===== src/rtl/muldiv_pkg.sv =====
// rtl/muldiv_pkg.sv - aluop codes, FSM states and op decode helpers for ex_muldiv_unit
package muldiv_pkg;

    localparam logic [5:0] OP_MUL    = 6'h20;
    localparam logic [5:0] OP_MULH   = 6'h21;
    localparam logic [5:0] OP_MULHSU = 6'h22;
    localparam logic [5:0] OP_MULHU  = 6'h23;
    localparam logic [5:0] OP_DIV    = 6'h24;
    localparam logic [5:0] OP_DIVU   = 6'h25;
    localparam logic [5:0] OP_REM    = 6'h26;
    localparam logic [5:0] OP_REMU   = 6'h27;

    typedef enum logic [1:0] {
        IDLE  = 2'd0,
        BUSY  = 2'd1,
        FINAL = 2'd2,
        DONE  = 2'd3
    } muldiv_state_t;

    function automatic logic is_muldiv_op(input logic [5:0] op);
        return (op[5:3] == 3'b100);
    endfunction

    function automatic logic is_div_op(input logic [5:0] op);
        return is_muldiv_op(op) && op[2];
    endfunction

endpackage


===== src/rtl/muldiv_step.sv =====
// rtl/muldiv_step.sv - one shift-add multiply or restoring-divide iteration
module muldiv_step #(
    parameter int XLEN = 32
) (
    input  logic              div_i,
    input  logic [2*XLEN-1:0] acc_i,
    input  logic [XLEN-1:0]   opnd_i,
    output logic [2*XLEN-1:0] acc_o
);

    // multiply: acc = {partial_hi, multiplier}; divide: acc = {remainder, dividend/quotient}
    logic [XLEN:0]   sum;
    logic [XLEN:0]   rem_sh;
    logic [XLEN-1:0] diff;
    logic            ge;

    // Single iteration: add-then-shift-right, or shift-left-then-trial-subtract
    always_comb begin
        sum    = {1'b0, acc_i[2*XLEN-1:XLEN]} + (acc_i[0] ? {1'b0, opnd_i} : '0);
        rem_sh = {acc_i[2*XLEN-1:XLEN], acc_i[XLEN-1]};
        diff   = rem_sh[XLEN-1:0] - opnd_i;
        ge     = (rem_sh >= {1'b0, opnd_i});
        if (div_i) begin
            acc_o = {(ge ? diff : rem_sh[XLEN-1:0]), acc_i[XLEN-2:0], ge};
        end else begin
            acc_o = {sum, acc_i[XLEN-1:1]};
        end
    end

endmodule


===== src/rtl/ex_muldiv_unit.sv =====
// rtl/ex_muldiv_unit.sv - iterative RV32M multiply/divide EX engine (option: MULDIV_EARLY_OUT_EN)
module ex_muldiv_unit
    import muldiv_pkg::*;
#(
    parameter int XLEN  = 32,
    parameter int CNT_W = 6
) (
    input  logic            clock,
    input  logic            reset,
    input  logic            valid_in,
    input  logic            flush,
    input  logic [XLEN-1:0] data_in_1,
    input  logic [XLEN-1:0] data_in_2,
    input  logic [4:0]      rd_in,
    input  logic [5:0]      aluop_in,
    output logic            ready_out,
    output logic            busy_out,
    output logic            result_valid,
    output logic [XLEN-1:0] result_out,
    output logic [4:0]      rd_out
);

    muldiv_state_t     state_q;
    logic [CNT_W-1:0]  cnt_q;
    logic [5:0]        op_q;
    logic [4:0]        rd_q;
    logic [XLEN-1:0]   a_q;
    logic [XLEN-1:0]   b_q;
    logic [2*XLEN-1:0] acc_q;
    logic [XLEN-1:0]   opnd_q;
    logic              neg_a_q;
    logic              neg_b_q;
    logic              div0_q;
    logic              prep_q;
    logic              ready_q;
    logic              busy_q;
    logic              rv_q;
    logic [XLEN-1:0]   result_q;
    logic [4:0]        rd_out_q;

    logic              op_div;
    logic              signed_a;
    logic              signed_b;
    logic              na;
    logic              nb;
    logic              early;
    logic [XLEN-1:0]   mag_a;
    logic [XLEN-1:0]   mag_b;
    logic [2*XLEN-1:0] prod;
    logic [XLEN-1:0]   quot;
    logic [XLEN-1:0]   rem;
    logic [XLEN-1:0]   final_res;
    logic [2*XLEN-1:0] acc_step;

    muldiv_step #(.XLEN(XLEN)) u_step (
        .div_i  (op_div),
        .acc_i  (acc_q),
        .opnd_i (opnd_q),
        .acc_o  (acc_step)
    );

    // Operand magnitudes for the first BUSY cycle and sign-corrected result for FINAL
    always_comb begin
        op_div   = is_div_op(op_q);
        signed_a = (op_q != OP_MULHU) && (op_q != OP_DIVU) && (op_q != OP_REMU);
        signed_b = (op_q == OP_MUL) || (op_q == OP_MULH) || (op_q == OP_DIV) || (op_q == OP_REM);
        na       = signed_a && a_q[XLEN-1];
        nb       = signed_b && b_q[XLEN-1];
        mag_a    = na ? (~a_q + 1'b1) : a_q;
        mag_b    = nb ? (~b_q + 1'b1) : b_q;
`ifdef MULDIV_EARLY_OUT_EN
        early    = (b_q == '0) || (!op_div && (a_q == '0));
`else
        early    = 1'b0;
`endif
        prod     = (neg_a_q ^ neg_b_q) ? (~acc_q + 1'b1) : acc_q;
        quot     = div0_q ? '1
                 : ((neg_a_q ^ neg_b_q) ? (~acc_q[XLEN-1:0] + 1'b1) : acc_q[XLEN-1:0]);
        rem      = neg_a_q ? (~acc_q[2*XLEN-1:XLEN] + 1'b1) : acc_q[2*XLEN-1:XLEN];
        case (op_q)
            OP_MUL:                       final_res = prod[XLEN-1:0];
            OP_MULH, OP_MULHSU, OP_MULHU: final_res = prod[2*XLEN-1:XLEN];
            OP_DIV, OP_DIVU:              final_res = quot;
            default:                      final_res = rem;
        endcase
    end

    // Control FSM with registered handshake outputs; first BUSY cycle conditions operands
    always_ff @(posedge clock or posedge reset) begin
        if (reset) begin
            state_q  <= IDLE;
            cnt_q    <= '0;
            op_q     <= '0;
            rd_q     <= '0;
            a_q      <= '0;
            b_q      <= '0;
            acc_q    <= '0;
            opnd_q   <= '0;
            neg_a_q  <= 1'b0;
            neg_b_q  <= 1'b0;
            div0_q   <= 1'b0;
            prep_q   <= 1'b0;
            ready_q  <= 1'b1;
            busy_q   <= 1'b0;
            rv_q     <= 1'b0;
            result_q <= '0;
            rd_out_q <= '0;
        end else if (flush) begin
            state_q <= IDLE;
            cnt_q   <= '0;
            prep_q  <= 1'b0;
            ready_q <= 1'b1;
            busy_q  <= 1'b0;
            rv_q    <= 1'b0;
        end else begin
            case (state_q)
                IDLE: begin
                    if (valid_in && is_muldiv_op(aluop_in)) begin
                        a_q     <= data_in_1;
                        b_q     <= data_in_2;
                        rd_q    <= rd_in;
                        op_q    <= aluop_in;
                        cnt_q   <= CNT_W'(XLEN);
                        prep_q  <= 1'b1;
                        ready_q <= 1'b0;
                        busy_q  <= 1'b1;
                        state_q <= BUSY;
                    end
                end
                BUSY: begin
                    if (prep_q) begin
                        prep_q  <= 1'b0;
                        neg_a_q <= na;
                        neg_b_q <= nb;
                        div0_q  <= op_div && (b_q == '0);
                        opnd_q  <= op_div ? mag_b : mag_a;
                        if (early) begin
                            // zero operand: remainder path carries the dividend, quotient forced later
                            acc_q   <= op_div ? {mag_a, {XLEN{1'b1}}} : '0;
                            state_q <= FINAL;
                        end else begin
                            acc_q   <= op_div ? {{XLEN{1'b0}}, mag_a} : {{XLEN{1'b0}}, mag_b};
                        end
                    end else begin
                        acc_q <= acc_step;
                        cnt_q <= cnt_q - 1'b1;
                        if (cnt_q == CNT_W'(1)) begin
                            state_q <= FINAL;
                        end
                    end
                end
                FINAL: begin
                    result_q <= final_res;
                    rd_out_q <= rd_q;
                    busy_q   <= 1'b0;
                    rv_q     <= 1'b1;
                    state_q  <= DONE;
                end
                DONE: begin
                    rv_q    <= 1'b0;
                    ready_q <= 1'b1;
                    state_q <= IDLE;
                end
                default: begin
                    state_q <= IDLE;
                    ready_q <= 1'b1;
                    busy_q  <= 1'b0;
                    rv_q    <= 1'b0;
                end
            endcase
        end
    end

    assign ready_out    = ready_q;
    assign busy_out     = busy_q;
    assign result_valid = rv_q & ~flush;
    assign result_out   = result_q;
    assign rd_out       = rd_out_q;

endmodule

===== config.mk =====
export PLATFORM = ihp-sg13g2
export DESIGN_NAME = ex_muldiv_unit
export DESIGN_NICKNAME = d
export VERILOG_FILES = /design/src/rtl/muldiv_pkg.sv /design/src/rtl/muldiv_step.sv /design/src/rtl/ex_muldiv_unit.sv
export SDC_FILE = /design/constraint.sdc
export NUM_CORES = 1
export LEC_CHECK = 0
export BUFFER_PORTS_ARGS = -buffer_cell sg13g2_buf_1
export CORE_MARGIN = 24
export CORE_UTILIZATION = 50
export DETAILED_ROUTE_END_ITERATION = 7
export GPL_TIMING_DRIVEN = 1
export PLACE_DENSITY = 0.71
export SLEW_MARGIN = 10
export SYNTH_ARGS = -nofsm -noshare
export SYNTH_HDL_FRONTEND = slang
export SYNTH_HIERARCHICAL = 1
export SYNTH_SLANG_ARGS = --single-unit

===== constraint.sdc =====
create_clock -name clock -period 5.4 [get_ports clock]
set_clock_uncertainty 0.1 [all_clocks]
set_input_delay 1.35 -clock clock [delete_from_list [all_inputs] [get_ports clock]]
set_output_delay 1.35 -clock clock [all_outputs]
set_load 0.02 [all_outputs]

===== ihp-sg13g2_excerpts/config.mk =====
# From ihp-sg13g2/config.mk (excerpt)
# The design's config.mk overrides what is set with ?=.
export DONT_USE_CELLS += \
sg13g2_lgcp_1 \
sg13g2_sighold \
sg13g2_slgcp_1 \
sg13g2_dfrbp_2
export IO_PLACER_V ?= Metal2
export IO_PLACER_H ?= Metal3
export MIN_ROUTING_LAYER    ?= Metal2
export MAX_ROUTING_LAYER    ?= Metal5

===== ihp-sg13g2_excerpts/tech.lef =====
# From ihp-sg13g2/lef/sg13g2_tech.lef (excerpt)
LAYER Metal1
  TYPE ROUTING ;
  DIRECTION HORIZONTAL ;
  PITCH 0.42 ;
  WIDTH 0.16 ;
END Metal1
LAYER Metal2
  TYPE ROUTING ;
  DIRECTION VERTICAL ;
  PITCH 0.48 ;
  WIDTH 0.20 ;
END Metal2
LAYER Metal3
  TYPE ROUTING ;
  DIRECTION HORIZONTAL ;
  PITCH 0.42 ;
  WIDTH 0.20 ;
END Metal3
LAYER Metal4
  TYPE ROUTING ;
  DIRECTION VERTICAL ;
  PITCH 0.48 ;
  WIDTH 0.20 ;
END Metal4
LAYER Metal5
  TYPE ROUTING ;
  DIRECTION HORIZONTAL ;
  PITCH 0.42 ;
  WIDTH 0.20 ;
END Metal5
# From ihp-sg13g2/lef/sg13g2_stdcell.lef (excerpt)
SITE CoreSite
  CLASS CORE ;
  SIZE 0.48 BY 3.78 ;
END CoreSite

===== ihp-sg13g2_excerpts/setRC.tcl =====
# From ihp-sg13g2/setRC.tcl (excerpt)
# Resistance in kohm and capacitance in pF, per um of wire. Final timing uses extracted values instead.
set_layer_rc -layer Metal2 -resistance 2.53519E-03 -capacitance 1.69121E-04
set_layer_rc -layer Metal3 -resistance 1.54329E-03 -capacitance 1.82832E-04
set_layer_rc -layer Metal4 -resistance 6.31424E-04 -capacitance 1.66454E-04
set_layer_rc -layer Metal5 -resistance 6.84051E-04 -capacitance 8.57431E-05
set_wire_rc -signal -resistance 2.07259E-03 -capacitance 1.73072E-04
set_wire_rc -clock -resistance 2.48603E-03 -capacitance 1.44812E-04

===== ihp-sg13g2_excerpts/cells.lib =====
/* Excerpt of the cell library that the flow read, with its values unchanged. Cells: for some kinds
   of gate, the type with the most instances after synthesis of run 1. Some cells of the worst setup
   path after layout of run 1 are included. Some of that path's arcs have their delay table, with
   only the index points near the path's slews and loads. Further tables are examples, with their
   first few index points only. Everything else is left out. */
/* ihp-sg13g2/lib/sg13g2_stdcell_typ_1p20V_25C.lib */
library (sg13g2_stdcell_typ_1p20V_25C) {
  delay_model : table_lookup;
  capacitive_load_unit (1,pf);
  leakage_power_unit : "1pW";
  time_unit : "1ns";
  voltage_unit : "1V";
  nom_temperature : 25;
  nom_voltage : 1.2;
  operating_conditions (sg13g2_stdcell_typ_1p20V_25C) {
    process : 1;
    temperature : 25;
    voltage : 1.2;
  }
  lu_table_template (TIMING_DELAY_7x7ds1) {
    variable_1 : input_net_transition;
    variable_2 : total_output_net_capacitance;
  }
  power_lut_template (passive_POWER_7x1ds1) {
    variable_1 : input_transition_time;
  }
  cell (sg13g2_a21oi_1) {
    area : 9.072;
    pin (Y) {
      direction : "output";
      function : "!((A1*A2)+B1)";
      timing () {
        related_pin : "A2";
        timing_sense : negative_unate;
        timing_type : combinational;
        cell_rise (TIMING_DELAY_7x7ds1) {
          index_1 ("0.0186, 0.0966");
          index_2 ("0.001, 0.0234");
          values ( \
            "0.0549455, 0.186451", \
            "0.0831245, 0.219637" \
          );
        }
      }
    }
    pin (A1) {
      direction : "input";
      capacitance : 0.00301392;
      rise_capacitance : 0.00298592;
      fall_capacitance : 0.00304192;
    }
    pin (A2) {
      direction : "input";
      capacitance : 0.00304949;
      rise_capacitance : 0.00309582;
      fall_capacitance : 0.00300316;
    }
    pin (B1) {
      direction : "input";
      capacitance : 0.00287829;
      rise_capacitance : 0.0029488;
      fall_capacitance : 0.00280779;
    }
  }
  cell (sg13g2_dfrbpq_1) {
    area : 48.9888;
    cell_leakage_power : 510.516;
    pin (Q) {
      direction : "output";
      function : "IQ";
    }
    pin (CLK) {
      direction : "input";
      capacitance : 0.00276968;
      rise_capacitance : 0.00296935;
      fall_capacitance : 0.00253673;
      internal_power () {
        rise_power (passive_POWER_7x1ds1) {
          index_1 ("0.0186, 0.0966, 0.174");
          values ( \
            "0.0110468, 0.0106605, 0.0106869" \
          );
        }
      }
    }
    pin (D) {
      direction : "input";
      capacitance : 0.00141962;
      rise_capacitance : 0.00140953;
      fall_capacitance : 0.00142972;
    }
    pin (RESET_B) {
      direction : "input";
      capacitance : 0.00508666;
      rise_capacitance : 0.00509659;
      fall_capacitance : 0.00507838;
    }
    ff (IQ,IQN) {
      clear : "RESET_B'";
      clocked_on : "CLK";
      next_state : "D";
    }
  }
  cell (sg13g2_nand2_1) {
    area : 7.2576;
    cell_leakage_power : 81.2456;
    pin (Y) {
      direction : "output";
      function : "!(A*B)";
    }
    pin (A) {
      direction : "input";
      capacitance : 0.00288593;
      rise_capacitance : 0.00292764;
      fall_capacitance : 0.00284422;
    }
    pin (B) {
      direction : "input";
      capacitance : 0.00297812;
      rise_capacitance : 0.00309603;
      fall_capacitance : 0.0028602;
    }
  }
  cell (sg13g2_nand4_1) {
    area : 10.8864;
    pin (Y) {
      direction : "output";
      function : "!(A*B*C*D)";
      timing () {
        related_pin : "B";
        timing_sense : negative_unate;
        timing_type : combinational;
        cell_fall (TIMING_DELAY_7x7ds1) {
          index_1 ("0.0186, 0.0966, 0.174");
          index_2 ("0.001, 0.0234, 0.039, 0.0648");
          values ( \
            "0.0712232, 0.249198, 0.371532, 0.573904", \
            "0.0971045, 0.281225, 0.404159, 0.607289", \
            "0.115536, 0.311595, 0.435433, 0.638403" \
          );
        }
      }
    }
    pin (A) {
      direction : "input";
      capacitance : 0.00287103;
      rise_capacitance : 0.00290247;
      fall_capacitance : 0.00283958;
    }
    pin (B) {
      direction : "input";
      capacitance : 0.00301034;
      rise_capacitance : 0.00310698;
      fall_capacitance : 0.00291369;
    }
    pin (C) {
      direction : "input";
      capacitance : 0.00302907;
      rise_capacitance : 0.00313842;
      fall_capacitance : 0.00291972;
    }
    pin (D) {
      direction : "input";
      capacitance : 0.00299934;
      rise_capacitance : 0.00312127;
      fall_capacitance : 0.00287742;
    }
  }
  cell (sg13g2_nor2_2) {
    area : 10.8864;
    pin (Y) {
      direction : "output";
      function : "!(A+B)";
      timing () {
        related_pin : "A";
        timing_sense : negative_unate;
        timing_type : combinational;
        cell_rise (TIMING_DELAY_7x7ds1) {
          index_1 ("0.174, 0.3294");
          index_2 ("0.001, 0.0234, 0.039");
          values ( \
            "0.0745904, 0.16073, 0.209575", \
            "0.0886413, 0.198483, 0.254663" \
          );
        }
      }
    }
    pin (A) {
      direction : "input";
      capacitance : 0.00580332;
      rise_capacitance : 0.0057576;
      fall_capacitance : 0.00584904;
    }
    pin (B) {
      direction : "input";
      capacitance : 0.00560432;
      rise_capacitance : 0.00575112;
      fall_capacitance : 0.00545751;
    }
  }
  cell (sg13g2_o21ai_1) {
    area : 9.072;
    cell_leakage_power : 126.64;
    pin (Y) {
      direction : "output";
      function : "!((A1+A2)*B1)";
      timing () {
        related_pin : "A2";
        timing_sense : negative_unate;
        timing_type : combinational;
        cell_rise (TIMING_DELAY_7x7ds1) {
          index_1 ("0.0186, 0.0966");
          index_2 ("0.001, 0.0234");
          values ( \
            "0.0584838, 0.216364", \
            "0.0878974, 0.251992" \
          );
        }
      }
    }
    pin (A1) {
      direction : "input";
      capacitance : 0.00337155;
      rise_capacitance : 0.00346418;
      fall_capacitance : 0.00327892;
    }
    pin (A2) {
      direction : "input";
      capacitance : 0.0033406;
      rise_capacitance : 0.00352754;
      fall_capacitance : 0.00315366;
    }
    pin (B1) {
      direction : "input";
      capacitance : 0.00320963;
      rise_capacitance : 0.00329962;
      fall_capacitance : 0.00311964;
    }
  }
  cell (sg13g2_xnor2_1) {
    area : 14.5152;
    pin (Y) {
      direction : "output";
      function : "!(A^B)";
      timing () {
        related_pin : "B";
        timing_sense : non_unate;
        timing_type : combinational;
        cell_fall (TIMING_DELAY_7x7ds1) {
          index_1 ("0.0186, 0.0966, 0.174");
          index_2 ("0.001, 0.0234, 0.039");
          values ( \
            "0.0417193, 0.137047, 0.201079", \
            "0.0675306, 0.173567, 0.238452", \
            "0.0833229, 0.204682, 0.272579" \
          );
        }
      }
    }
    pin (A) {
      direction : "input";
      capacitance : 0.00562179;
      rise_capacitance : 0.00565498;
      fall_capacitance : 0.0055886;
    }
    pin (B) {
      direction : "input";
      capacitance : 0.00508831;
      rise_capacitance : 0.00510961;
      fall_capacitance : 0.00506701;
    }
  }
}

== After elaboration in Yosys (flattened, before gate mapping) ==
Index checks and enable logic that the tools add are counted.

* Register bits after elaboration: 223
* Word-level logic and storage cells: 112
* Output and inout bits: 40

* Muxes and demuxes: 32
* Equality and inequality tests: 19
* Reduce and logical (&&, ||, !) cells: 27
* Add/subtract/negate cells: 8
* Bitwise logic cells: 8
* Order comparisons: 1

{| class="wikitable"
|+ Operator list
! cell !! number
|-
| 2-to-1 mux 32 bit || 9
|-
| 2-to-1 mux 64 bit || 3
|-
| adder 32 x 1 -> 32 bit, second input constant || 4
|-
| inverter 32 bit || 4
|-
| case mux 32 bit (3 select lines) || 1
|-
| adder 64 x 1 -> 64 bit, second input constant || 1
|-
| inverter 64 bit || 1
|-
| equality test 6 bit, second input constant || 7
|-
| adder 32 x 33 -> 33 bit || 1
|-
| greater-or-equal comparator 33 x 32 -> 1 bit || 1
|-
| zero test 32 bit || 1
|-
| subtractor 32 bit || 1
|-
| 2-to-1 mux 6 bit || 3
|-
| inequality test 6 bit, second input constant || 3
|-
| case mux 6 bit (2 select lines) || 1
|-
| AND reduction 3 bit || 4
|-
| nonzero test 3 bit || 4
|-
| AND reduction 2 bit || 5
|-
| inequality test 3 bit, second input constant || 3
|-
| 2-to-1 mux 2 bit || 4
|-
| case mux 1 bit (2 select lines) || 4
|-
| case mux 2 bit (4 select lines) || 1
|-
| logical AND 1 bit || 7
|-
| equality test 3 bit, second input constant || 2
|-
| 12 further kinds || 20
|}

== Longest topological paths before layout ==
Gate-level depths: netlist of run 1.

* Depth after elaboration: 8
* Gate-level depth with buffers: 20

== Cells and area by module ==
The synthesis of run 1 kept the hierarchy.

{| class="wikitable"
|+ By module, submodules not included
! module !! sequential area each (sq um) !! times used !! cells each !! area each (sq um)
|-
| ex_muldiv_unit || 10924.5 || 1 || 1578 || 24673.7
|-
| muldiv_step || 0.0 || 1 || 939 || 9488.4
|}

== Worst setup path after synthesis of run 1 ==
OpenSTA, ideal clock, no wires.

* Kind: input port to output port
* From: input port flush
* To: output port result_valid
* Path buffers: 1
* Cell stages on the path: 2
* Data arrival time: 1.644 ns
* Setup slack: 2.306 ns
* Data required time: 3.950 ns
* Cells stage by stage: buf_1 -> nor2b_1

* Word-level cells in the longest chain between the ends: 2

{| class="wikitable"
|+ Ends and longest elaborated chain
! what !! line !! RTL
|-
| start: declaration || ex_muldiv_unit.sv:11 || <nowiki>input logic flush,</nowiki>
|-
| inverter 1 bit (no source line) || n/a ||
|-
| bitwise AND 1 bit || ex_muldiv_unit.sv:176 || <nowiki>assign result_valid = rv_q & ~flush;</nowiki>
|-
| end: declaration || ex_muldiv_unit.sv:18 || <nowiki>output logic result_valid,</nowiki>
|}

Every way passes these cells.

== Final worst setup path of run 1 ==
* From: register acc_q[32]
* To: register acc_q[40]

* Word-level cells in the longest chain between the ends: 4
* Elaborated cells on any way between the ends: 6

{| class="wikitable"
|+ Ends and longest elaborated chain
! what !! line !! RTL
|-
| start: declaration || ex_muldiv_unit.sv:29 || <nowiki>logic [2*XLEN-1:0] acc_q;</nowiki>
|-
| start signal: assignment || ex_muldiv_unit.sv:139 || <nowiki>acc_q <= op_div ? {mag_a, {XLEN{1'b1}}} : '0;</nowiki>
|-
| start signal: assignment || ex_muldiv_unit.sv:142 || <nowiki>acc_q <= op_div ? {{XLEN{1'b0}}, mag_a} : {{XLEN{1'b0}}, mag_b};</nowiki>
|-
| start signal: assignment || ex_muldiv_unit.sv:145 || <nowiki>acc_q <= acc_step;</nowiki>
|-
| subtractor 32 bit or greater-or-equal comparator 33 x 32 -> 1 bit (tied branches) || muldiv_step.sv:21, muldiv_step.sv:22 ||
|-
| 2-to-1 mux 32 bit || muldiv_step.sv:24 || <nowiki>acc_o = {(ge ? diff : rem_sh[XLEN-1:0]), acc_i[XLEN-2:0], ge};</nowiki>
|-
| 2-to-1 mux 64 bit * || muldiv_step.sv:23 || <nowiki>if (div_i) begin</nowiki>
|-
| net acc_step[40] || ex_muldiv_unit.sv:53 || <nowiki>logic [2*XLEN-1:0] acc_step;</nowiki>
|-
| 2-to-1 mux 64 bit * || ex_muldiv_unit.sv:131 || <nowiki>if (prep_q) begin</nowiki>
|}

Mark *: on every way through the listed nets, which the timed path passes. The rest lies on a longest branch.
A chain may end at the register's enable or synchronous reset.

== The excerpt's cells in the synthesized netlist of run 1 ==
{| class="wikitable"
|+ Cells by type
! cell !! number !! area of all instances (sq um)
|-
| o21ai_1 || 288 || 2612.7
|-
| nand2_1 || 261 || 1894.2
|-
| dfrbpq_1 || 223 || 10924.5
|-
| a21oi_1 || 192 || 1741.8
|-
| xnor2_1 || 172 || 2496.6
|-
| nor2_2 || 20 || 217.7
|-
| nand4_1 || 19 || 206.8
|-
| types not in the excerpt (31) || 1342 || 14067.6
|-
| all cells || 2517 || 34162.1
|}

== Slew, load and delay along the final worst setup path of run 1 ==
Extracted parasitics: loads include the wires, and delays are computed at the effective capacitance, not at the whole load.

* Kind: flip-flop to flip-flop
* Clock arrival at the launching flip-flop: 0.3207 ns

{| class="wikitable"
|+ Arc by arc
! cell !! pins !! edges !! wire delay to the input (ns) !! input slew (ns) !! output load (pF) !! arc delay (ns)
|-
| dfrbpq_1 || CLK->Q || rise->rise || 0.0000 || 0.0281 || 0.0284 || 0.2399
|-
| nand2b_1 || A_N->Y || rise->rise || 0.0004 || 0.1208 || 0.0046 || 0.1026
|-
| a21o_2 || A2->X || rise->rise || 0.0000 || 0.0531 || 0.0189 || 0.1353
|-
| a221oi_1 || C1->Y || rise->fall || 0.0003 || 0.0545 || 0.0096 || 0.0603
|-
| o21ai_1 || A1->Y || fall->rise || 0.0001 || 0.1089 || 0.0140 || 0.1922
|-
| a21o_1 || A2->X || rise->rise || 0.0001 || 0.1703 || 0.0087 || 0.1658
|-
| nand4_1 || B->Y || rise->fall || 0.0001 || 0.0516 || 0.0331 || 0.3388
|-
| a21oi_2 || A1->Y || fall->rise || 0.0008 || 0.3829 || 0.0228 || 0.1929
|-
| a22oi_1 || A1->Y || rise->fall || 0.0008 || 0.1486 || 0.0159 || 0.1674
|-
| a221oi_1 || B2->Y || fall->rise || 0.0002 || 0.1298 || 0.0171 || 0.2919
|-
| nand2_1 || B->Y || rise->fall || 0.0002 || 0.2728 || 0.0081 || 0.1313
|-
| a21o_1 || A1->X || fall->fall || 0.0001 || 0.0859 || 0.0184 || 0.1675
|-
| buf_1 || A->X || fall->fall || 0.0004 || 0.0733 || 0.0519 || 0.1944
|-
| buf_1 || A->X || fall->fall || 0.0021 || 0.1652 || 0.0765 || 0.2787
|-
| nor2_2 || A->Y || fall->rise || 0.0012 || 0.2399 || 0.0102 || 0.1199
|-
| xnor2_1 || B->Y || rise->fall || 0.0002 || 0.0814 || 0.0060 || 0.0855
|-
| a21oi_1 || A2->Y || fall->rise || 0.0001 || 0.0742 || 0.0036 || 0.0907
|-
| nand2_1 || B->Y || rise->fall || 0.0000 || 0.0619 || 0.0046 || 0.0649
|-
| o21ai_1 || A2->Y || fall->rise || 0.0000 || 0.0636 || 0.0028 || 0.0882
|}

* Data arrival time: 3.4360 ns
* Data required time: 5.4944 ns
* Setup slack: 2.0585 ns

==> results of run 1 <==
==> tightest hold or removal path: cells and delay by family (launching register included) <==
kind	cells	cell delay [ns]
AND/OR/NAND/NOR	1	0.03
AO/OA/AOI/OAI	1	0.04
flip-flops	1	0.17
==> worst max-delay path by stage <==
stage	end	depth (start not counted)
2_1_floorplan	a_q[0]	1
6_report	acc_q[40]	18
4_1_cts	acc_q[40]	18
3_3_place_gp	b_q[0]	8
5_1_grt	acc_q[53]	18
3_5_place_dp	b_q[5]	8
==> cells in the mapped netlist <==
library cell  number  share of area
o21ai_1          288          0.076
nand2_1          261          0.055
dfrbpq_1         223           0.32
a21oi_1          192          0.051
nor2_1           181          0.038
xnor2_1          172          0.073
buf_1            171          0.036
mux2_1           130          0.069
inv_1            125          0.020
a22oi_1           80          0.025
xor2_1            74          0.031
nand3_1           73          0.019
nor3_1            63          0.017
a221oi_1          56          0.024
nand2b_1          48          0.013
buf_2             43          0.011
nor4_1            41          0.013
nor2b_1           36         0.0096
and2_1            34         0.0090
and3_1            34          0.013
or2_1             28         0.0074
a21o_1            26         0.0097
nor2_2            20         0.0064
nand4_1           19         0.0061
buf_4             18         0.0076
or3_1             17         0.0063
buf_8             15          0.010
or4_1             12         0.0051
nor4_2             9         0.0057
and4_1             8         0.0034
nand3b_1           6         0.0022
inv_2              4        0.00085
a21o_2             3         0.0013
a21oi_2            2        0.00085
nor3_2             2        0.00096
inv_4              1        0.00032
nand2_2            1        0.00032
nor2b_2            1        0.00037
==> layout make-up <==
class                      count  area (sq um)  area share
multi-input combinational   1917         20300       0.562
sequential                   223         10900       0.303
timing repair buffer         383          2780      0.0771
clock buffer                  33          1390      0.0385
inverter                     130           722      0.0200
clock inverter                 1          5.44    0.000151
==> registers in the layout, indices dropped and copies added, names as in the netlist <==
name and flops:
rd_out 5, result_out 32, b_q 32, cnt_q 6
busy_out 1, rd_q 5, neg_a_q 1, opnd_q 32
a_q 32, acc_q 64, div0_q 1, op_q 6
prep_q 1, rv_q 1, ready_out 1, state_q 2
neg_b_q 1
==> per-layer routing <==
| layer | track usage | vias up |
|---|---|---|
| Metal2 | 0.266 | 8795 |
| Metal1 | - | 9162 |
| Metal5 | 0 | - |
| Metal4 | 0.00341 | 12 |
| Metal3 | 0.190 | 954 |
==> metrics by stage <==
stage / util / hold slack [ns] / cells / power, W
6_report: 0.538 / 0.180 / 2687 / 0.00767
5_1_grt: 0.538 / 0.208 / 2687 / 0.00806
4_1_cts: 0.538 / 0.185 / 2687 / 0.00758
3_5_place_dp: 0.517 / 0.177 / 2653 / 0.00627
3_3_place_gp: 0.517 / 0.174 / 2653 / 0.00619
2_1_floorplan: - / 0.160 / 2517 / 0.00548
==> logic make-up after synthesis <==
group | synth area share
xor+xnor | 0.105
mux | 0.0690
buf+inv | 0.0868
compound gates | 0.188
flops | 0.320
simple gates | 0.231
==> power groups by stage <==
| stage | Combinational [W] | Clock [W] | Sequential, W |
|---|---|---|---|
| 6_report | 0.00330 | 0.00131 | 0.00306 |
| 5_1_grt | 0.00358 | 0.00137 | 0.00310 |
| 4_1_cts | 0.00322 | 0.00131 | 0.00305 |
| 3_5_place_dp | 0.00320 | 0 | 0.00307 |
| 3_3_place_gp | 0.00314 | 0 | 0.00306 |
| 2_1_floorplan | 0.00258 | 0 | 0.00290 |
==> flow_summary_export.csv, run 1 <==
group,metric,value,unit
synth,yosysSeqAreaShare,0.320,
sta,period_minus_slack,3.34,ns
cts,cts_buffers,33,
floorplanning,io_pins,119,
global_route,antenna_found_initial,0,
setup_path,path_cells,"nand2b_1, a21o_2, a221oi_1, o21ai_1, a21o_1, nand4_1, a21oi_2, a22oi_1, a221oi_1, nand2_1, a21o_1, buf_1, buf_1, nor2_2, xnor2_1, a21oi_1, nand2_1, o21ai_1",
pwr,combPwrFrac,0.430,
synth,ys_seq_elements,223,
floorplanning,std_cell_rows,68,
pwr,clkPwrFrac,0.171,
cts,clk_latency,0.33,ns
pwr,p_int,0.00478,W
placed_design,post-place-ws,1.91,ns
setup_path,critPathRequiredTime,5.49,ns
cts,cts_root_buffer,"buf_8",
global_route,grt_max_degree,9,
sta,drv_fanout,0,
sta,fin_tns_setup,0,ns
global_route,grt_pass1_wl,128000,um
cts,cts_tree,"built",
routing,drt_iter0_drc,1628,
routing,antenna_left,0,
cts,clkTransAtPathRegs,0.03,ns
pwr,seq_power_share,0.399,
global_route,grt-ovfl-total,0,
hold_path,worstHoldPathType,"reg -> reg",
cells_and_area,drive_above_1_share,0.0290,
synth,syn_area,34200,sq um
sta,drv_slew,0,
cells_and_area,nNetsFinal,2767,
sta,max_freq,299,MHz
sta,final-setup-viol-count,0,
sta,fin_crit_sh,0.619,
global_route,grtUsageTotal,0.113,
setup_path,r2r-start,"acc_q[32]",
cts,ctsResizeCount,0,
sta,finalWorstSetupSlack,2.06,ns
setup_path,slowest_stage,"nand4_1",
routing,wirelength,84700,um
cts,ctsHoldBuffers,0,
routing,wl_metal4,5910,um
cts,cts_setup_buffers,0,
synth,yosys_warnings,4,
hold_path,min_to,"result_out[3]",
floorplanning,core_area,67100,sq um
floorplanning,start_util,0.509,
routing,topRoutingLayerUsed,"Metal5",
placed_design,numPortBuffers,118,
setup_path,rr_endpoint,"acc_q[40]",
setup_path,cp-startpoint,"acc_q[32]",
routing,viasPerCell,7.04,
setup_path,max_stage_delay,0.34,ns
floorplanning,die_w,309,um
routing,wire_per_inst,31.5,um
cells_and_area,final_area,36100,sq um
pwr,cellPowerDensity,213,nW/um^2
setup_path,cp.buffers_inverters,2,
sta,rsz0062_at_grt,"false",
run_status,status,"completed",
setup_path,worst_r2r_path_depth,18,
synth,ys_types,38,
sta,slew_headroom,0.613,
cells_and_area,area_delta_synth_final,5.65,%
hold_path,holdPathStages,2,
pwr,ir_drop,7.46,mV
routing,route.detailed.drc,0,
cts,cts_max_level,2,
setup_path,path_delay_family,"compound AO/OA/AOI/OAI gates",
sta,tightest_slew,0.971,ns
sta,hold_viol_final,0,
floorplanning,tapCellCount,0,
pwr,p_sw,0.00289,W
synth,synth_cells,2517,
cts,clk_path_buf_depth,3,
routing,wl_metal2,39100,um
routing,metal3_length,39700,um
placed_design,place_congestion,0.534,
setup_path,worstSetupPathType,"reg -> reg",
pwr,p_sw_frac,0.376,
hold_path,hp-start,"result_out[3]",
floorplanning,die_h,309,um
setup_path,crit_path_end_kind,"flip-flop",
setup_path,worst_setup_path_start_kind,"flip-flop",
synth,avgSynthCellArea,13.6,sq um
setup_path,cp_max_fo,8,
run,maxCapViolations,0,
placed_design,dpl.hpwl,69200,um
cts,cts_sinks,223,
cells_and_area,n_fill_cell,3882,
cells_and_area,antenna_cells,0,
global_route,grt_pass1_vias,18000,
synth,synth_nets,2596,
routing,first_pass_iters,5,
routing,vias,18900,
floorplanning,die-area,95700,sq um
setup_path,cp_data_arrival_time,3.44,ns
cells_and_area,final_cell_mix,"382 x buf_1, 288 x o21ai_1, 261 x nand2_1",
setup_path,rrSetupSlack,2.06,ns
placed_design,place_area,34700,sq um
pwr,power.leakage,2100,nW
cells_and_area,layout_commonest_cell,"buf_1",
Power figures use the tool's default switching activity.
==> inputs of run 2 (changes only) <==
--- a/config.mk
+++ b/config.mk
@@ -5,6 +5,7 @@
 export SDC_FILE = /design/constraint.sdc
 export NUM_CORES = 1
 export LEC_CHECK = 0
+export ABC_AREA = 1
 export BUFFER_PORTS_ARGS = -buffer_cell sg13g2_buf_1
 export CORE_MARGIN = 24
 export CORE_UTILIZATION = 50
==> constraint.sdc (replaced) <==
create_clock -name clock -period 2.95 [get_ports clock]
set_clock_uncertainty 0.1 [all_clocks]
set_input_delay 0.7375 -clock clock [delete_from_list [all_inputs] [get_ports clock]]
set_output_delay 0.7375 -clock clock [all_outputs]
set_load 0.02 [all_outputs]
==> flow_summary_export.csv, run 2 <==
group,metric,value,unit
cells_and_area,nNetsFinal,3170,
sta,tightest_slew,0.404,ns
routing,vias,19800,
run,maxCapViolations,0,
synth,syn_area,31000,sq um
setup_path,worst_setup_path_start_kind,"flip-flop",
setup_path,rr_endpoint,"acc_q[62]",
placed_design,numPortBuffers,118,
floorplanning,die_h,297,um
setup_path,cp_max_fo,4,
sta,finalWorstSetupSlack,-0.431,ns
synth,synth_cells,2505,
synth,yosys_warnings,4,
global_route,grt_pass1_wl,127000,um
floorplanning,start_util,0.507,
cts,clk_path_buf_depth,3,
pwr,ir_drop,13.2,mV
global_route,grtUsageTotal,0.120,
cells_and_area,regMostFlops,"acc_q",
routing,viasPerCell,6.41,
pwr,cellPowerDensity,530,nW/um^2
setup_path,cp_data_arrival_time,3.48,ns
setup_path,worstSetupPathType,"reg -> reg",
floorplanning,core_area,61100,sq um
sta,slew_headroom,0.839,
cts,cts_root_buffer,"buf_8",
sta,hold_viol_final,0,
synth,synth.top_cell.area_share,0.352,
synth,synth_nets,2584,
cells_and_area,antenna_cells,0,
sta,rsz0062_at_grt,"true",
cts,clk_latency,0.32,ns
setup_path,rrSetupSlack,-0.43,ns
floorplanning,std_cell_rows,65,
global_route,grt_max_degree,9,
hold_path,min_to,"op_q[4]",
routing,route.detailed.drc,0,
cells_and_area,drive_above_1_share,0.0773,
run_status,status,"finished with violations",
cts,cts_sinks,223,
setup_path,slowest_stage,"dfrbpq_2",
floorplanning,tapCellCount,0,
cells_and_area,largest_reg_flops,64,
cells_and_area,fin_util,0.607,
sta,max_freq,296,MHz
placed_design,place_congestion,0.545,
cts,cts_max_level,2,
synth,yosysSeqAreaShare,0.352,
synth,synth.largest_area_cell,"dfrbpq_1",
cells_and_area,final_cell_mix,"641 x buf_1, 340 x a21oi_1, 323 x inv_1",
cts,clkTransAtPathRegs,0.03,ns
routing,first_pass_iters,5,
cells_and_area,area_delta_synth_final,19.6,%
global_route,grt-ovfl-total,0,
floorplanning,die_w,297,um
hold_path,hp-start,"op_q[4]",
cts,cts_tree,"built",
sta,whs,0.177,ns
pwr,power.leakage,1700,nW
floorplanning,die-area,88200,sq um
hold_path,worstHoldPathType,"reg -> reg",
routing,wirelength,82700,um
routing,drt_iter0_drc,1441,
setup_path,critPathRequiredTime,3.05,ns
sta,period_minus_slack,3.38,ns
global_route,grt_pass1_vias,18600,
run_status,violations,"setup timing",
sta,drv_slew,0,
global_route,antenna_found_initial,0,
cells_and_area,n_fill_cell,3359,
routing,antenna_left,0,
routing,wire_per_inst,26.8,um
setup_path,worst_r2r_path_depth,38,
synth,avgSynthCellArea,12.4,sq um
synth,synth_most_common_cell,"a21oi_1",
floorplanning,io_pins,119,
synth,ys_types,34,
sta,drv_fanout,0,
cells_and_area,layout_commonest_cell,"buf_1",
synth,synth_area_leaders,"dfrbpq_1 35%, a21oi_1 11%, nand2_1 7.9%",
setup_path,cp_common_cell,"nand2_2",
setup_path,crit_path_end_kind,"flip-flop",
synth,ys_seq_elements,223,
setup_path,max_stage_delay,0.20,ns
synth,yosys-top-cells-count,"384 x a21oi_1, 336 x nand2_1, 323 x inv_1",
synth,synth_ff_type,"dfrbpq_1",
cts,cts_buffers,33,
sta,final-setup-viol-count,33,
placed_design,dpl.hpwl,65200,um
setup_path,r2r-start,"acc_q[33]",
hold_path,holdPathStages,1,
sta,fin_crit_sh,1.15,
## run 2: cell types whose count changed in the layout (fill, tap and decap cells not counted), moves of 86 or more
| cell | delta |
|---|---|
| buf_1 | +259 |
| inv_1 | +198 |
| mux2_1 | -91 |
| o21ai_1 | -86 |
| a21oi_1 | +148 |
| nor2_1 | +88 |
## run 2: per-stage QoR
stage | area (sq um) | setup TNS [ns] | cells | worst slack (ns) | total power, W
2_1_floorplan | 31000 | 0 | 2505 | 0.00516 | 0.0126
3_3_place_gp | 33500 | -6.74 | 2858 | -0.246 | 0.0154
3_5_place_dp | 33500 | -10.48 | 2859 | -0.382 | 0.0156
4_1_cts | 36800 | -5.15 | 3090 | -0.224 | 0.0191
5_1_grt | 37100 | -18.86 | 3090 | -0.634 | 0.0209
6_report | 37100 | -11.51 | 3090 | -0.431 | 0.0197
## run 2: timing repair
action / in CTS / in global routing
endpoints found under the hold margin: 0 / 0
endpoints found under the setup margin: 33 / 35
pin swaps: 30 / 36
setup buffers: 202 / 35
hold buffers: 0 / 0
gates resized for setup: 73 / 50
## run 2: per-layer routing
metal	GRT usage	vias up	wire length, um
Metal1	-	9633	-
Metal2	0.292	8997	38800
Metal3	0.180	1145	34800
Metal4	0.0210	23	8720
Metal5	0.000852	-	380
## run 2: cell type report
type                    instances  area [sq um]  area share
multi-input cells            1829         17500       0.472
flip-flops and latches        223         10900       0.295
clock buffers                  33          1390      0.0374
repair buffers                674          5390       0.145
clock inverters                 1          5.44    0.000147
inverters                     330          1860      0.0501
## run 2: worst max-delay path by stage
stage	start	endpoint	slack, ns	cells after the start
2_1_floorplan	acc_q[0]	acc_q[62]	0.005	37
3_3_place_gp	acc_q[0]	acc_q[60]	-0.25	35
3_5_place_dp	acc_q[32]	acc_q[45]	-0.38	43
4_1_cts	acc_q[0]	acc_q[60]	-0.22	35
5_1_grt	acc_q[33]	acc_q[42]	-0.63	42
6_report	acc_q[33]	acc_q[62]	-0.43	38
## run 2: kinds of logic after synthesis
group	synth area share
XOR/XNOR	0.0581
buffers and inverters	0.0966
flip-flops	0.352
AND/OR/NAND/NOR	0.264
multiplexers	0.0228
AO/OA/AOI/OAI	0.206
## run 2: where the power goes
group | internal, W | switching (W)
Combinational | 0.00424 | 0.00650
Sequential | 0.00574 | 0.000778
Clock | 0.00150 | 0.000906
## run 2: worst max-delay path, delay by kind of cell (launching register included)
kind                      cells  cell delay, ns
AOI/OAI and AO/OA             2            0.12
DFF                           1            0.20
and+or+nand+nor              33            2.54
buffers and inverters         1            0.09
xor gates and xnor gates      2            0.21
==> inputs of run 3 (changes only) <==
--- a/config.mk
+++ b/config.mk
@@ -11,6 +11,7 @@
 export CORE_UTILIZATION = 50
 export DETAILED_ROUTE_END_ITERATION = 7
 export GPL_TIMING_DRIVEN = 1
+export MAX_ROUTING_LAYER = Metal4
 export PLACE_DENSITY = 0.71
 export SLEW_MARGIN = 10
 export SYNTH_ARGS = -nofsm -noshare
==> flow_summary_export.csv, run 3 (same netlist as run 2, synthesis figures left out) <==
group,metric,value,unit
cts,ctsHoldBuffers,0,
cts,cts_tree,"built",
pwr,cellPowerDensity,530,nW/um^2
floorplanning,die_h,297,um
sta,drv_fanout,0,
sta,rsz0062_at_grt,"true",
floorplanning,std_cell_rows,65,
global_route,grtUsageTotal,0.166,
global_route,grtUsagemetal2,0.288,
run_status,status,"finished with violations",
sta,final-setup-viol-count,33,
placed_design,place_area,33500,sq um
setup_path,critPathRequiredTime,3.04,ns
pwr,power.leakage,1700,nW
pwr,ir_drop,16.0,mV
run_status,violations,"setup timing",
cells_and_area,antenna_cells,0,
placed_design,numPortBuffers,118,
floorplanning,start_util,0.507,
setup_path,worstSetupPathType,"reg -> reg",
floorplanning,core_area,61100,sq um
cells_and_area,area_delta_synth_final,19.6,%
setup_path,max_stage_delay,0.20,ns
cells_and_area,regMostFlops,"acc_q",
sta,slew_headroom,0.827,
routing,drt_iter0_drc,1328,
floorplanning,die-area,88200,sq um
global_route,grt_pass1_wl,127000,um
sta,max_freq,297,MHz
routing,route.detailed.drc,0,
setup_path,cp_max_fo,8,
global_route,grt.busiest_layer,"Metal2",
sta,finalWorstSetupSlack,-0.417,ns
cts,cts_buffers,33,
routing,first_pass_iters,5,
sta,period_minus_slack,3.37,ns
routing,vias,19600,
global_route,grt_pass1_vias,18700,
cells_and_area,drive_above_1_share,0.0770,
cts,clk_path_buf_depth,3,
sta,fin_crit_sh,1.14,
cts,cts_root_buffer,"buf_8",
cells_and_area,nNetsFinal,3169,
sta,drv_slew,0,
cells_and_area,largest_reg_flops,64,
setup_path,worst_setup_path_start_kind,"flip-flop",
cts,cts_sinks,223,
routing,viasPerCell,6.34,
sta,tightest_slew,0.434,ns
cells_and_area,final_area,37100,sq um
hold_path,worstHoldPathType,"reg -> reg",
routing,wirelength,82500,um
sta,fin_tns_setup,-11.47,ns
cells_and_area,multiInputGateArea,17500,sq um
cts,clkTransAtPathRegs,0.03,ns
routing,antenna_left,0,
cells_and_area,fin_util,0.607,
setup_path,cp_common_cell,"nand2_2",
setup_path,slowest_stage,"dfrbpq_2",
global_route,grt_max_degree,9,
setup_path,crit_path_end_kind,"flip-flop",
cells_and_area,final_cell_mix,"640 x buf_1, 341 x a21oi_1, 323 x inv_1",
global_route,metal3_usage,0.181,
placed_design,dpl.hpwl,65200,um
global_route,use_metal4,0.0244,
cts,clk_latency,0.32,ns
cells_and_area,regArea,10900,sq um
cells_and_area,n_fill_cell,3361,
setup_path,cp_data_arrival_time,3.45,ns
sta,hold_viol_final,0,
routing,wire_per_inst,26.7,um
floorplanning,tapCellCount,0,
floorplanning,io_pins,119,
global_route,antenna_found_initial,0,
sta,whs,0.175,ns
cts,cts_max_level,2,
floorplanning,die_w,297,um
cells_and_area,layout_commonest_cell,"buf_1",
global_route,grt-ovfl-total,0,
run,maxCapViolations,0,
placed_design,place_congestion,0.678,
-- run 3: cell count changes in the layout (fill, tap and decap cells not counted) --
cell / before / now
a21oi_1: 340 / 341
a21oi_2: 49 / 48
buf_1: 641 / 640
buf_4: 5 / 4
buf_8: 11 / 12
-- run 3: through the flow --
stage | setup WS (ns) | power [W] | std cells
after global placement | -0.246 | 0.0154 | 2858
final | -0.417 | 0.0197 | 3089
after detailed placement | -0.382 | 0.0156 | 2859
after CTS | -0.224 | 0.0191 | 3090
after floorplan | 0.00516 | 0.0126 | 2505
after global routing | -0.634 | 0.0209 | 3089
-- run 3: path summary, 6_finish.rpt --
path / slack (ns) / from / cells past startpoint / end
min in group asynchronous: 0.58 / reset / 2 / result_out[28]
setup / recovery: -0.42 / acc_q[33] / 43 / acc_q[32]
max in group asynchronous: 1.40 / reset / 5 / acc_q[46]
hold reg to reg: 0.18 / op_q[4] / 1 / op_q[4]
hold / removal: 0.18 / op_q[4] / 1 / op_q[4]
setup reg to reg: -0.42 / acc_q[33] / 43 / acc_q[32]
-- run 3: cell type report --
type                       count  area share
clock buffer                  33      0.0374
inverter                     330      0.0501
sequential                   223       0.295
multi-input combinational   1829       0.472
timing repair buffer         673       0.145
clock inverter                 1    0.000147
-- run 3: metal layers --
layer	wire length [um]	up-vias	share of wire
Metal2	38600	8933	0.47
Metal1	-	9622	-
Metal5	0	-	0
Metal3	35100	1015	0.43
Metal4	8780	0	0.11
-- run 3: what timing repair did --
item                                    4_1_cts  5_1_grt
gates resized for setup                      73       50
setup buffers                               202       35
endpoints found under the setup margin       33       35
pin swaps                                    30       36
-- run 3: worst max-delay path: cells and delay by family, from the launching register on --
| kind | cells | cell delay [ns] |
|---|---|---|
| XOR/XNOR | 1 | 0.11 |
| AO/OA/AOI/OAI | 2 | 0.17 |
| buffers and inverters | 3 | 0.35 |
| AND/OR/NAND/NOR | 37 | 2.30 |
| flip-flops | 1 | 0.20 |
-- run 3: report_power, final --
| group | total (W) | internal [W] | switching (W) |
|---|---|---|---|
| clock network | 0.00240 | 0.00150 | 0.000900 |
| logic | 0.0107 | 0.00425 | 0.00649 |
| registers | 0.00652 | 0.00574 | 0.000777 |
| total | 0.0197 | 0.0115 | 0.00817 |
